File: src/rtl/shake_pkg.sv
// Shared types and constants for the SHAKE core: hash mode, rate sizes and
// the output-side controller state encoding.
package shake_pkg;

  typedef enum logic {
    SHAKE128 = 1'b0,
    SHAKE256 = 1'b1
  } mode_t;

  localparam int unsigned RATE128_WORDS = 21;
  localparam int unsigned RATE256_WORDS = 17;

  typedef enum logic [1:0] {
    IDLE       = 2'd0,
    WAIT_BLOCK = 2'd1,
    DUMP       = 2'd2
  } state_t;

endpackage

File: src/rtl/dump_fsm_output_piso.sv
// Parallel-in/serial-out word buffer for one squeezed rate block.
// Shifting moves word 1 into word 0 and fills the top word with zeros.
module output_piso #(
  parameter int unsigned W     = 64,
  parameter int unsigned DEPTH = 21
) (
  input  logic             clk,
  input  logic             clr,
  input  logic             load,
  input  logic             shift,
  input  logic [DEPTH*W-1:0] din,
  output logic [W-1:0]     word0
);

  logic [W-1:0] mem [DEPTH];

  always_ff @(posedge clk or posedge clr) begin
    if (clr) begin
      for (int unsigned i = 0; i < DEPTH; i++) mem[i] <= '0;
    end else if (load) begin
      for (int unsigned i = 0; i < DEPTH; i++) mem[i] <= din[i*W +: W];
    end else if (shift) begin
      for (int unsigned i = 0; i + 1 < DEPTH; i++) mem[i] <= mem[i+1];
      mem[DEPTH-1] <= '0;
    end
  end

  assign word0 = mem[0];

endmodule

File: src/rtl/dump_fsm.sv
// SHAKE output controller: streams squeezed rate blocks as W-bit words until
// the requested length is exhausted. Define DUMP_MASK_TAIL_EN to zero the
// unused bits of a partial final word.
module dump_fsm
  import shake_pkg::*;
#(
  parameter int unsigned W              = 64,
  parameter int unsigned MAX_RATE_WORDS = 21,
  parameter int unsigned LEN_W          = 32
) (
  input  logic                        clk,
  input  logic                        rst,
  input  logic                        start_i,
  output logic                        start_ready_o,
  input  logic [LEN_W-1:0]            output_length_i,
  input  logic                        mode_i,
  input  logic                        block_valid_i,
  input  logic [MAX_RATE_WORDS*W-1:0] block_i,
  output logic                        block_ready_o,
  output logic                        squeeze_request_o,
  output logic                        valid_o,
  input  logic                        ready_i,
  output logic [W-1:0]                data_o,
  output logic                        last_o,
  output logic                        done_o
);

  localparam int unsigned CNT_W = $clog2(MAX_RATE_WORDS + 1);

  state_t           state;
  mode_t            mode;
  logic [LEN_W-1:0] remaining;
  logic [CNT_W-1:0] word_cnt;
  logic [W-1:0]     raw_word;
  logic             is_last;

  assign start_ready_o = (state == IDLE);
  assign block_ready_o = (state == WAIT_BLOCK);
  assign valid_o       = (state == DUMP);
  assign is_last       = (remaining <= LEN_W'(W));
  assign last_o        = valid_o && is_last;

  output_piso #(
    .W     (W),
    .DEPTH (MAX_RATE_WORDS)
  ) u_piso (
    .clk   (clk),
    .clr   (rst),
    .load  (block_ready_o && block_valid_i),
    .shift (valid_o && ready_i),
    .din   (block_i),
    .word0 (raw_word)
  );

  always_ff @(posedge clk or posedge rst) begin
    if (rst) begin
      state             <= IDLE;
      mode              <= SHAKE128;
      remaining         <= '0;
      word_cnt          <= '0;
      done_o            <= 1'b0;
      squeeze_request_o <= 1'b0;
    end else begin
      done_o            <= 1'b0;
      squeeze_request_o <= 1'b0;
      unique case (state)
        IDLE: begin
          if (start_i) begin
            mode      <= mode_t'(mode_i);
            remaining <= output_length_i;
            if (output_length_i == '0) done_o <= 1'b1;
            else                       state  <= WAIT_BLOCK;
          end
        end
        WAIT_BLOCK: begin
          if (block_valid_i) begin
            word_cnt <= (mode == SHAKE256) ? CNT_W'(RATE256_WORDS) : CNT_W'(RATE128_WORDS);
            state    <= DUMP;
          end
        end
        DUMP: begin
          if (ready_i) begin
            word_cnt  <= word_cnt - CNT_W'(1);
            // remaining <= W covers the saturating case of the subtraction
            remaining <= is_last ? '0 : remaining - LEN_W'(W);
            if (is_last) begin
              state  <= IDLE;
              done_o <= 1'b1;
            end else if (word_cnt == CNT_W'(1)) begin
              squeeze_request_o <= 1'b1;
              state             <= WAIT_BLOCK;
            end
          end
        end
        default: state <= IDLE;
      endcase
    end
  end

`ifdef DUMP_MASK_TAIL_EN
  localparam int unsigned   TAIL_W   = $clog2(W);
  localparam logic [W-1:0]  ALL_ONES = '1;
  logic [TAIL_W-1:0] tail;

  assign tail = remaining[TAIL_W-1:0];

  always_comb begin
    data_o = raw_word;
    if (last_o && tail != '0) data_o = raw_word & ~(ALL_ONES << tail);
  end
`else
  assign data_o = raw_word;
`endif

endmodule
File: config.mk
export PLATFORM = ihp-sg13g2
export DESIGN_NAME = dump_fsm
export DESIGN_NICKNAME = d
export VERILOG_FILES = /design/src/rtl/shake_pkg.sv /design/src/rtl/dump_fsm_output_piso.sv /design/src/rtl/dump_fsm.sv
export SDC_FILE = /design/constraint.sdc
export NUM_CORES = 2
export LEC_CHECK = 0
export ABC_AREA = 1
export ABC_CLOCK_PERIOD_IN_PS = 25500
export BUFFER_PORTS_ARGS = -buffer_cell sg13g2_buf_1
export CAP_MARGIN = 20
export CELL_PAD_IN_SITES_DETAIL_PLACEMENT = 1
export CELL_PAD_IN_SITES_GLOBAL_PLACEMENT = 1
export CORE_MARGIN = 35
export CORE_UTILIZATION = 40
export CTS_BUF_LIST = sg13g2_buf_8
export CTS_CLUSTER_DIAMETER = 30
export CTS_CLUSTER_SIZE = 4
export DETAILED_ROUTE_END_ITERATION = 10
export GPL_TIMING_DRIVEN = 0
export PLACE_DENSITY_LB_ADDON = 0.1
export SETUP_SLACK_MARGIN = 0.5
export SLEW_MARGIN = 20
export SYNTH_ARGS = -nofsm -noshare
export SYNTH_HDL_FRONTEND = slang
export SYNTH_SLANG_ARGS = --single-unit
File: constraint.sdc
create_clock -name clk -period 25.5 [get_ports clk]
set_input_delay 1.275 -clock clk [delete_from_list [all_inputs] [get_ports clk]]
set_output_delay 1.275 -clock clk [all_outputs]
set_load 0.01 [all_outputs]
File: ihp-sg13g2_excerpts/config.mk
# From ihp-sg13g2/config.mk (excerpt)
# A value set with ?= is a default, which the design's own settings replace.
export DONT_USE_CELLS += \
sg13g2_lgcp_1 \
sg13g2_sighold \
sg13g2_slgcp_1 \
sg13g2_dfrbp_2
export IO_PLACER_V ?= Metal2
export IO_PLACER_H ?= Metal3
export MIN_ROUTING_LAYER    ?= Metal2
export MAX_ROUTING_LAYER    ?= Metal5
File: ihp-sg13g2_excerpts/tech.lef
# From ihp-sg13g2/lef/sg13g2_tech.lef (excerpt)
LAYER Metal2
  TYPE ROUTING ;
  DIRECTION VERTICAL ;
  PITCH 0.48 ;
  WIDTH 0.20 ;
END Metal2
LAYER Metal3
  TYPE ROUTING ;
  DIRECTION HORIZONTAL ;
  PITCH 0.42 ;
  WIDTH 0.20 ;
END Metal3
LAYER Metal4
  TYPE ROUTING ;
  DIRECTION VERTICAL ;
  PITCH 0.48 ;
  WIDTH 0.20 ;
END Metal4
LAYER Metal5
  TYPE ROUTING ;
  DIRECTION HORIZONTAL ;
  PITCH 0.42 ;
  WIDTH 0.20 ;
END Metal5
# From ihp-sg13g2/lef/sg13g2_stdcell.lef (excerpt)
SITE CoreSite
  CLASS CORE ;
  SIZE 0.48 BY 3.78 ;
END CoreSite
File: ihp-sg13g2_excerpts/setRC.tcl
# From ihp-sg13g2/setRC.tcl (excerpt)
# Resistance in kohm and capacitance in pF, per um of wire. Final timing uses extracted values instead.
set_layer_rc -layer Metal2 -resistance 2.53519E-03 -capacitance 1.69121E-04
set_layer_rc -layer Metal3 -resistance 1.54329E-03 -capacitance 1.82832E-04
set_layer_rc -layer Metal4 -resistance 6.31424E-04 -capacitance 1.66454E-04
set_layer_rc -layer Metal5 -resistance 6.84051E-04 -capacitance 8.57431E-05
set_wire_rc -signal -resistance 2.07259E-03 -capacitance 1.73072E-04
set_wire_rc -clock -resistance 2.48603E-03 -capacitance 1.44812E-04
File: ihp-sg13g2_excerpts/cells.lib
/* An excerpt, not the whole library; the values are those that the flow read. Cells: for some kinds
   of gate, the type with the most instances after synthesis. Some cells of the worst setup path
   after synthesis are included. Delay tables are given for some arcs of that path. Of an arc's
   conditions, only those that set its delay on the path are kept. The other tables are samples, cut
   to their first index points. Other cells, attributes and tables are omitted. */
/* ihp-sg13g2/lib/sg13g2_stdcell_typ_1p20V_25C.lib */
library (sg13g2_stdcell_typ_1p20V_25C) {
  delay_model : table_lookup;
  capacitive_load_unit (1,pf);
  leakage_power_unit : "1pW";
  time_unit : "1ns";
  voltage_unit : "1V";
  nom_temperature : 25;
  nom_voltage : 1.2;
  operating_conditions (sg13g2_stdcell_typ_1p20V_25C) {
    process : 1;
    temperature : 25;
    voltage : 1.2;
  }
  lu_table_template (TIMING_DELAY_7x7ds1) {
    variable_1 : input_net_transition;
    variable_2 : total_output_net_capacitance;
  }
  power_lut_template (passive_POWER_7x1ds1) {
    variable_1 : input_transition_time;
  }
  cell (sg13g2_buf_4) {
    area : 14.5152;
    pin (X) {
      direction : "output";
      function : "A";
      max_capacitance : 1.2;
      timing () {
        related_pin : "A";
        timing_sense : positive_unate;
        timing_type : combinational;
        cell_rise (TIMING_DELAY_7x7ds1) {
          index_1 ("0.0186, 0.0966, 0.174, 0.3294, 0.6408, 1.263, 2.5074");
          index_2 ("0.001, 0.0936, 0.156, 0.2592, 0.432, 0.72, 1.2");
          values ( \
            "0.0708627, 0.146472, 0.190494, 0.262318, 0.382614, 0.582578, 0.915767", \
            "0.112562, 0.189354, 0.233147, 0.305124, 0.425221, 0.625319, 0.958699", \
            "0.142069, 0.221334, 0.264958, 0.336668, 0.456993, 0.657009, 0.989728", \
            "0.186016, 0.270647, 0.313167, 0.384914, 0.504516, 0.704125, 1.03711", \
            "0.250398, 0.343617, 0.387176, 0.458528, 0.576566, 0.774763, 1.10751", \
            "0.343592, 0.452729, 0.497676, 0.567669, 0.685707, 0.882699, 1.21466", \
            "0.476174, 0.609273, 0.659483, 0.731131, 0.84833, 1.04444, 1.3752" \
          );
        }
      }
    }
    pin (A) {
      direction : "input";
      capacitance : 0.00370215;
    }
  }
  cell (sg13g2_dfrbpq_1) {
    area : 48.9888;
    cell_leakage_power : 510.516;
    pin (Q) {
      direction : "output";
      function : "IQ";
      max_capacitance : 0.3;
    }
    pin (CLK) {
      direction : "input";
      capacitance : 0.00276968;
      internal_power () {
        rise_power (passive_POWER_7x1ds1) {
          index_1 ("0.0186, 0.0966");
          values ( \
            "0.0110468, 0.0106605" \
          );
        }
      }
    }
    pin (D) {
      direction : "input";
      capacitance : 0.00141962;
    }
    pin (RESET_B) {
      direction : "input";
      capacitance : 0.00508666;
    }
    ff (IQ,IQN) {
      clear : "RESET_B'";
      clocked_on : "CLK";
      next_state : "D";
    }
  }
  cell (sg13g2_nand2_1) {
    area : 7.2576;
    cell_leakage_power : 81.2456;
    pin (Y) {
      direction : "output";
      function : "!(A*B)";
      max_capacitance : 0.3;
      timing () {
        related_pin : "B";
        timing_sense : negative_unate;
        timing_type : combinational;
        cell_rise (TIMING_DELAY_7x7ds1) {
          index_1 ("0.0186, 0.0966, 0.174, 0.3294, 0.6408, 1.263, 2.5074");
          index_2 ("0.001, 0.0234, 0.039, 0.0648, 0.108, 0.18, 0.3");
          values ( \
            "0.0264791, 0.090237, 0.133536, 0.204924, 0.324401, 0.523744, 0.855106", \
            "0.0522366, 0.133473, 0.178013, 0.249646, 0.36911, 0.568743, 0.899858", \
            "0.0659379, 0.1681, 0.217453, 0.29175, 0.411651, 0.610547, 0.942475", \
            "0.0840519, 0.222351, 0.284003, 0.369849, 0.497313, 0.699015, 1.03054", \
            "0.106256, 0.301444, 0.384298, 0.495999, 0.649235, 0.869541, 1.20945", \
            "0.131124, 0.403961, 0.522651, 0.673976, 0.877915, 1.15026, 1.53505", \
            "0.154918, 0.530652, 0.699457, 0.919187, 1.20134, 1.57142, 2.06205" \
          );
        }
      }
    }
    pin (A) {
      direction : "input";
      capacitance : 0.00288593;
    }
    pin (B) {
      direction : "input";
      capacitance : 0.00297812;
    }
  }
  cell (sg13g2_o21ai_1) {
    area : 9.072;
    cell_leakage_power : 126.64;
    pin (Y) {
      direction : "output";
      function : "!((A1+A2)*B1)";
      max_capacitance : 0.3;
      timing () {
        related_pin : "B1";
        timing_sense : negative_unate;
        timing_type : combinational;
        when : "(!A1 * A2)";
        cell_rise (TIMING_DELAY_7x7ds1) {
          index_1 ("0.0186, 0.0966, 0.174, 0.3294, 0.6408, 1.263, 2.5074");
          index_2 ("0.001, 0.0234, 0.039, 0.0648, 0.108, 0.18, 0.3");
          values ( \
            "0.0262113, 0.103863, 0.156151, 0.242507, 0.386914, 0.627693, 1.0289", \
            "0.049992, 0.147256, 0.200681, 0.287231, 0.43188, 0.672791, 1.0747", \
            "0.0625123, 0.18345, 0.241251, 0.329751, 0.474512, 0.715363, 1.11694", \
            "0.0802571, 0.241576, 0.311932, 0.411152, 0.56194, 0.803997, 1.20556", \
            "0.103777, 0.328262, 0.421662, 0.547293, 0.722422, 0.979961, 1.38616", \
            "0.13537, 0.446501, 0.576663, 0.744918, 0.972709, 1.28196, 1.72688", \
            "0.176977, 0.604649, 0.788552, 1.02673, 1.33513, 1.7471, 2.29607" \
          );
        }
      }
    }
    pin (A1) {
      direction : "input";
      capacitance : 0.00337155;
    }
    pin (A2) {
      direction : "input";
      capacitance : 0.0033406;
    }
    pin (B1) {
      direction : "input";
      capacitance : 0.00320963;
    }
  }
}
Use of the excerpt's cells after synthesis.
Cells by type: nand2_1 (count 1396, area 10131.6 µm²); dfrbpq_1 (count 1386, area 67898.5 µm²); o21ai_1 (count 1374, area 12464.9 µm²); buf_4 (count 176, area 2554.7 µm²); types not in the excerpt (24) (count 3361, area 27559.9 µm²); total (count 7693, area 120609.6 µm²).

Cell delays on the worst setup path before layout. No wires, ideal clock.

Kind: input to register. Arrival at the input port: 1.2750 ns.

Arc by arc: nand2_1 (timing arc B->Y, transitions fall->rise, input transition 0.0000 ns, fanout 1, load capacitance 0.0027 pF, cell delay 0.0248 ns); buf_2 (timing arc A->X, transitions rise->rise, input transition 0.0301 ns, fanout 8, load capacitance 0.0292 pF, cell delay 0.1048 ns); inv_1 (timing arc A->Y, transitions rise->fall, input transition 0.0700 ns, fanout 2, load capacitance 0.0059 pF, cell delay 0.0482 ns); nor2_1 (timing arc A->Y, transitions fall->rise, input transition 0.0342 ns, fanout 1, load capacitance 0.0087 pF, cell delay 0.0923 ns); buf_8 (timing arc A->X, transitions rise->rise, input transition 0.0913 ns, fanout 9, load capacitance 0.0334 pF, cell delay 0.1040 ns); inv_4 (timing arc A->Y, transitions rise->fall, input transition 0.0331 ns, fanout 9, load capacitance 0.0259 pF, cell delay 0.0357 ns); o21ai_1 (timing arc B1->Y, transitions fall->rise, input transition 0.0281 ns, fanout 1, load capacitance 0.0023 pF, cell delay 0.0337 ns); buf_1 (timing arc A->X, transitions rise->rise, input transition 0.0618 ns, fanout 2, load capacitance 0.0068 pF, cell delay 0.0851 ns); buf_4 (timing arc A->X, transitions rise->rise, input transition 0.0392 ns, fanout 10, load capacitance 0.0297 pF, cell delay 0.1054 ns); nand3_1 (timing arc A->Y, transitions rise->fall, input transition 0.0470 ns, fanout 1, load capacitance 0.0031 pF, cell delay 0.0665 ns); o21ai_1 (timing arc B1->Y, transitions fall->rise, input transition 0.0555 ns, fanout 1, load capacitance 0.0014 pF, cell delay 0.0391 ns).

Data arrival time: 2.0146 ns. Data required time: 25.3718 ns. Slack: 23.3572 ns.

==> flow_metrics.py <==
metrics = {
    "synthesis": {
        "synthesis.area_um2": 121000,
        "synth_top_area_frac": 0.563,
        "synth_flop_cell": "dfrbpq_1",
        "ys_seq_area_frac": 0.563,
        "synth_warnings": 1,
        "synthCells": 7693,
        "synth_area_per_cell_um2": 15.7,
        "mappedNetlistNets": 9075,
        "synth_seq_cells": 1386,
        "synth_area_leaders": "dfrbpq_1, o21ai_1, a21oi_1",
        "synth_top_area_cell": "dfrbpq_1",
        "yosysUniqueCellTypes": 28,
    },
    "clock_tree": {
        "post_cts_resized": 0,
        "cts.clk_slew.worst_paths_ns": 0.02,
        "cts_hold_buf": 0,
        "clock-root-buffer": "buf_8",
        "numCtsBuffers": 624,
        "cts_setup_buffers": 0,
        "cts_tree": "built",
        "ctsLongestPathBuffers": 4,
        "clock_latency_ns": 0.54,
        "clock-sinks": 1386,
        "htreeDepth": 7,
    },
    "floorplan": {
        "nWellTaps": 0,
        "die_y_um": 619,
        "fp.coreArea_um2": 299000,
        "start_util": 0.404,
        "rows": 144,
        "die_w_um": 619,
        "die-area_um2": 383000,
        "ios": 1452,
    },
    "global_routing": {
        "antenna_found_initial": 85,
        "grt_pass1_vias": 70919,
        "grt_max_degree": 17,
        "grt_use_total": 0.164,
        "grt_overflow_total": 0,
        "grt_pass1_wl_um": 671000,
    },
    "timing": {
        "setup_viol": 0,
        "skew_ns": 0.0139,
        "tns_ns": 0,
        "holdWs_ns": 0.282,
        "final.period_utilization": 0.130,
        "worst_slew_pin_slew_ns": 0.685,
        "slew_viol_final": 0,
        "clock.fmax_ghz": 0.301,
        "relSlewSlack": 0.727,
        "rsz0062_at_grt": "false",
        "layout_min_cycle_time_ns": 3.33,
        "hold_viol_final": 0,
        "drv_fanout": 5,
    },
    "setup_path": {
        "cpMostUsedCell": "buf_1",
        "crit_arrival_ns": 2.05,
        "cp.required_ns": 24.23,
        "cp_cell_sequence": "buf_2, inv_1, nor2_1, buf_2, inv_2, buf_2, buf_1, buf_1, buf_1, nor2_1, buf_1",
        "slowest_stage": "buf_1",
        "cp-end-kind": "output pin",
        "path_class": "reg2out",
        "worstPathMaxFanout": 8,
        "cp-start-kind": "register",
        "critPathMaxStageDelay_ns": 0.27,
    },
    "routing": {
        "routed-wl-metal3_um": 229000,
        "vias_per_cell": 6.32,
        "drt_pre_antenna_iters": 5,
        "routedWlPerCell_um": 46.6,
        "drt_wl_total_um": 507000,
        "drcViolationCount": 0,
        "antenna_left": 0,
        "drt-initial-drc-count": 4632,
        "wl_metal2_um": 252000,
        "route.top_layer_used": "Metal5",
        "metal4_length_um": 25000,
        "vias": 68855,
    },
    "layout": {
        "most-common-layout-cells": "buf_1, nand2_1, dfrbpq_1, o21ai_1, nor2_1",
        "layout_commonest_cell": "buf_1",
        "area.growth.synth_to_final_pct": 27.8,
        "nNetsFinal": 11952,
        "finalInstanceArea_um2": 154000,
        "drive_gt1_frac": 0.105,
    },
    "worst_hold_path": {
        "hp-class": "reg2reg",
    },
    "placed_design": {
        "hpwl_um": 432000,
        "place_area_um2": 137000,
        "portBuffers": 1451,
        "place.gp.congestion": 0.624,
    },
    "run": {
        "cap_violations": 0,
    },
    "power_and_ir_drop": {
        "p_leak_nw": 9010,
        "finalPower_w": 0.0103,
        "vdd.ir_drop.worst_uv": 1940,
        "pwr_density_cell_nw_per_um2": 67.0,
    },
    "outcome": {
        "status": "finished, violations left",
        "failed_checks": "fanout limit",
    },
}
[per-stage QoR]
step / instances / util / setup slack, ns
4_1_cts: 10862 / 0.516 / 22.10
3_3_place_gp: 9144 / 0.439 / -11.27
6_report: 10888 / 0.516 / 22.17
3_5_place_dp: 9943 / 0.459 / 22.04
2_1_floorplan: 7693 / - / 0.834
5_1_grt: 10871 / 0.516 / 21.97
[state kept, by name, indices dropped and copies added (netlist names)]
register / flops
u_piso.word0: 64
state: 2
remaining: 32
done_o: 1
word_cnt: 5
u_piso.mem: 1280
mode: 1
squeeze_request_o: 1
[worst max-delay path, delay by kind of cell (launching register included)]
kind | cells | cell delay (ns)
buf+inv | 9 | 1.24
simple gates | 2 | 0.12
flops | 1 | 0.16
[cell usage after synthesis, drive strengths merged (3+ instances only)]
master / number
nand2: 1406
buf: 698
nor2: 1339
nand3b: 4
nand2b: 3
a21oi: 1310
nand3: 19
nor2b: 3
nor3: 10
dfrbpq: 1386
xnor2: 3
o21ai: 1374
a22oi: 21
inv: 112
[kinds of logic (layout without fill, tap and decap cells)]
family	count (synthesis)	in the layout	synth area share
xor+xnor	3	3	0.000361
buf+inv	810	3980	0.0633
compound gates	2706	2706	0.204
other cells	0	25	0
flops	1386	1386	0.563
simple gates	2787	2787	0.169
mux	1	1	0.000150
[cell type report]
class | instances | area, µm²
Sequential cell | 1386 | 67900
Fill cell | 20686 | 144000
Inverter | 112 | 626
Timing Repair Buffer | 2251 | 16300
Clock buffer | 657 | 15500
Buffer | 698 | 7010
Antenna cell | 25 | 136
Multi-Input combinational cell | 5497 | 45100
Clock inverter | 262 | 1600
[path summary, 6_finish.rpt]
kind | start | endpoint | slack (ns) | cells after the start
max | state[1]$_DFFE_PP0P_ | last_o | 22.17 | 11
min | u_piso.word0[9]$_DFFE_PP0P_ | u_piso.word0[9]$_DFFE_PP0P_ | 0.28 | 2
max reg2reg | state[1]$_DFFE_PP0P_ | u_piso.mem[1024]$_DFFE_PP0P_ | 23.05 | 16
min reg2reg | u_piso.word0[9]$_DFFE_PP0P_ | u_piso.word0[9]$_DFFE_PP0P_ | 0.28 | 2
max in group asynchronous | rst | u_piso.mem[460]$_DFFE_PP0P_ | 22.67 | 8
min in group asynchronous | rst | u_piso.mem[249]$_DFFE_PP0P_ | 1.72 | 4
[layer usage]
layer	vias up	track usage
Metal4	143	0.0127
Metal5	-	0.000440
Metal2	33754	0.387
Metal3	2022	0.268
Metal1	32936	-
[report_power, final]
group | internal, W | switching (W)
clock | 0.00192 | 0.000928
combinational | 0.000840 | 0.00165
sequential | 0.00452 | 0.000468
No activity file was read; power rests on OpenSTA's default activity.
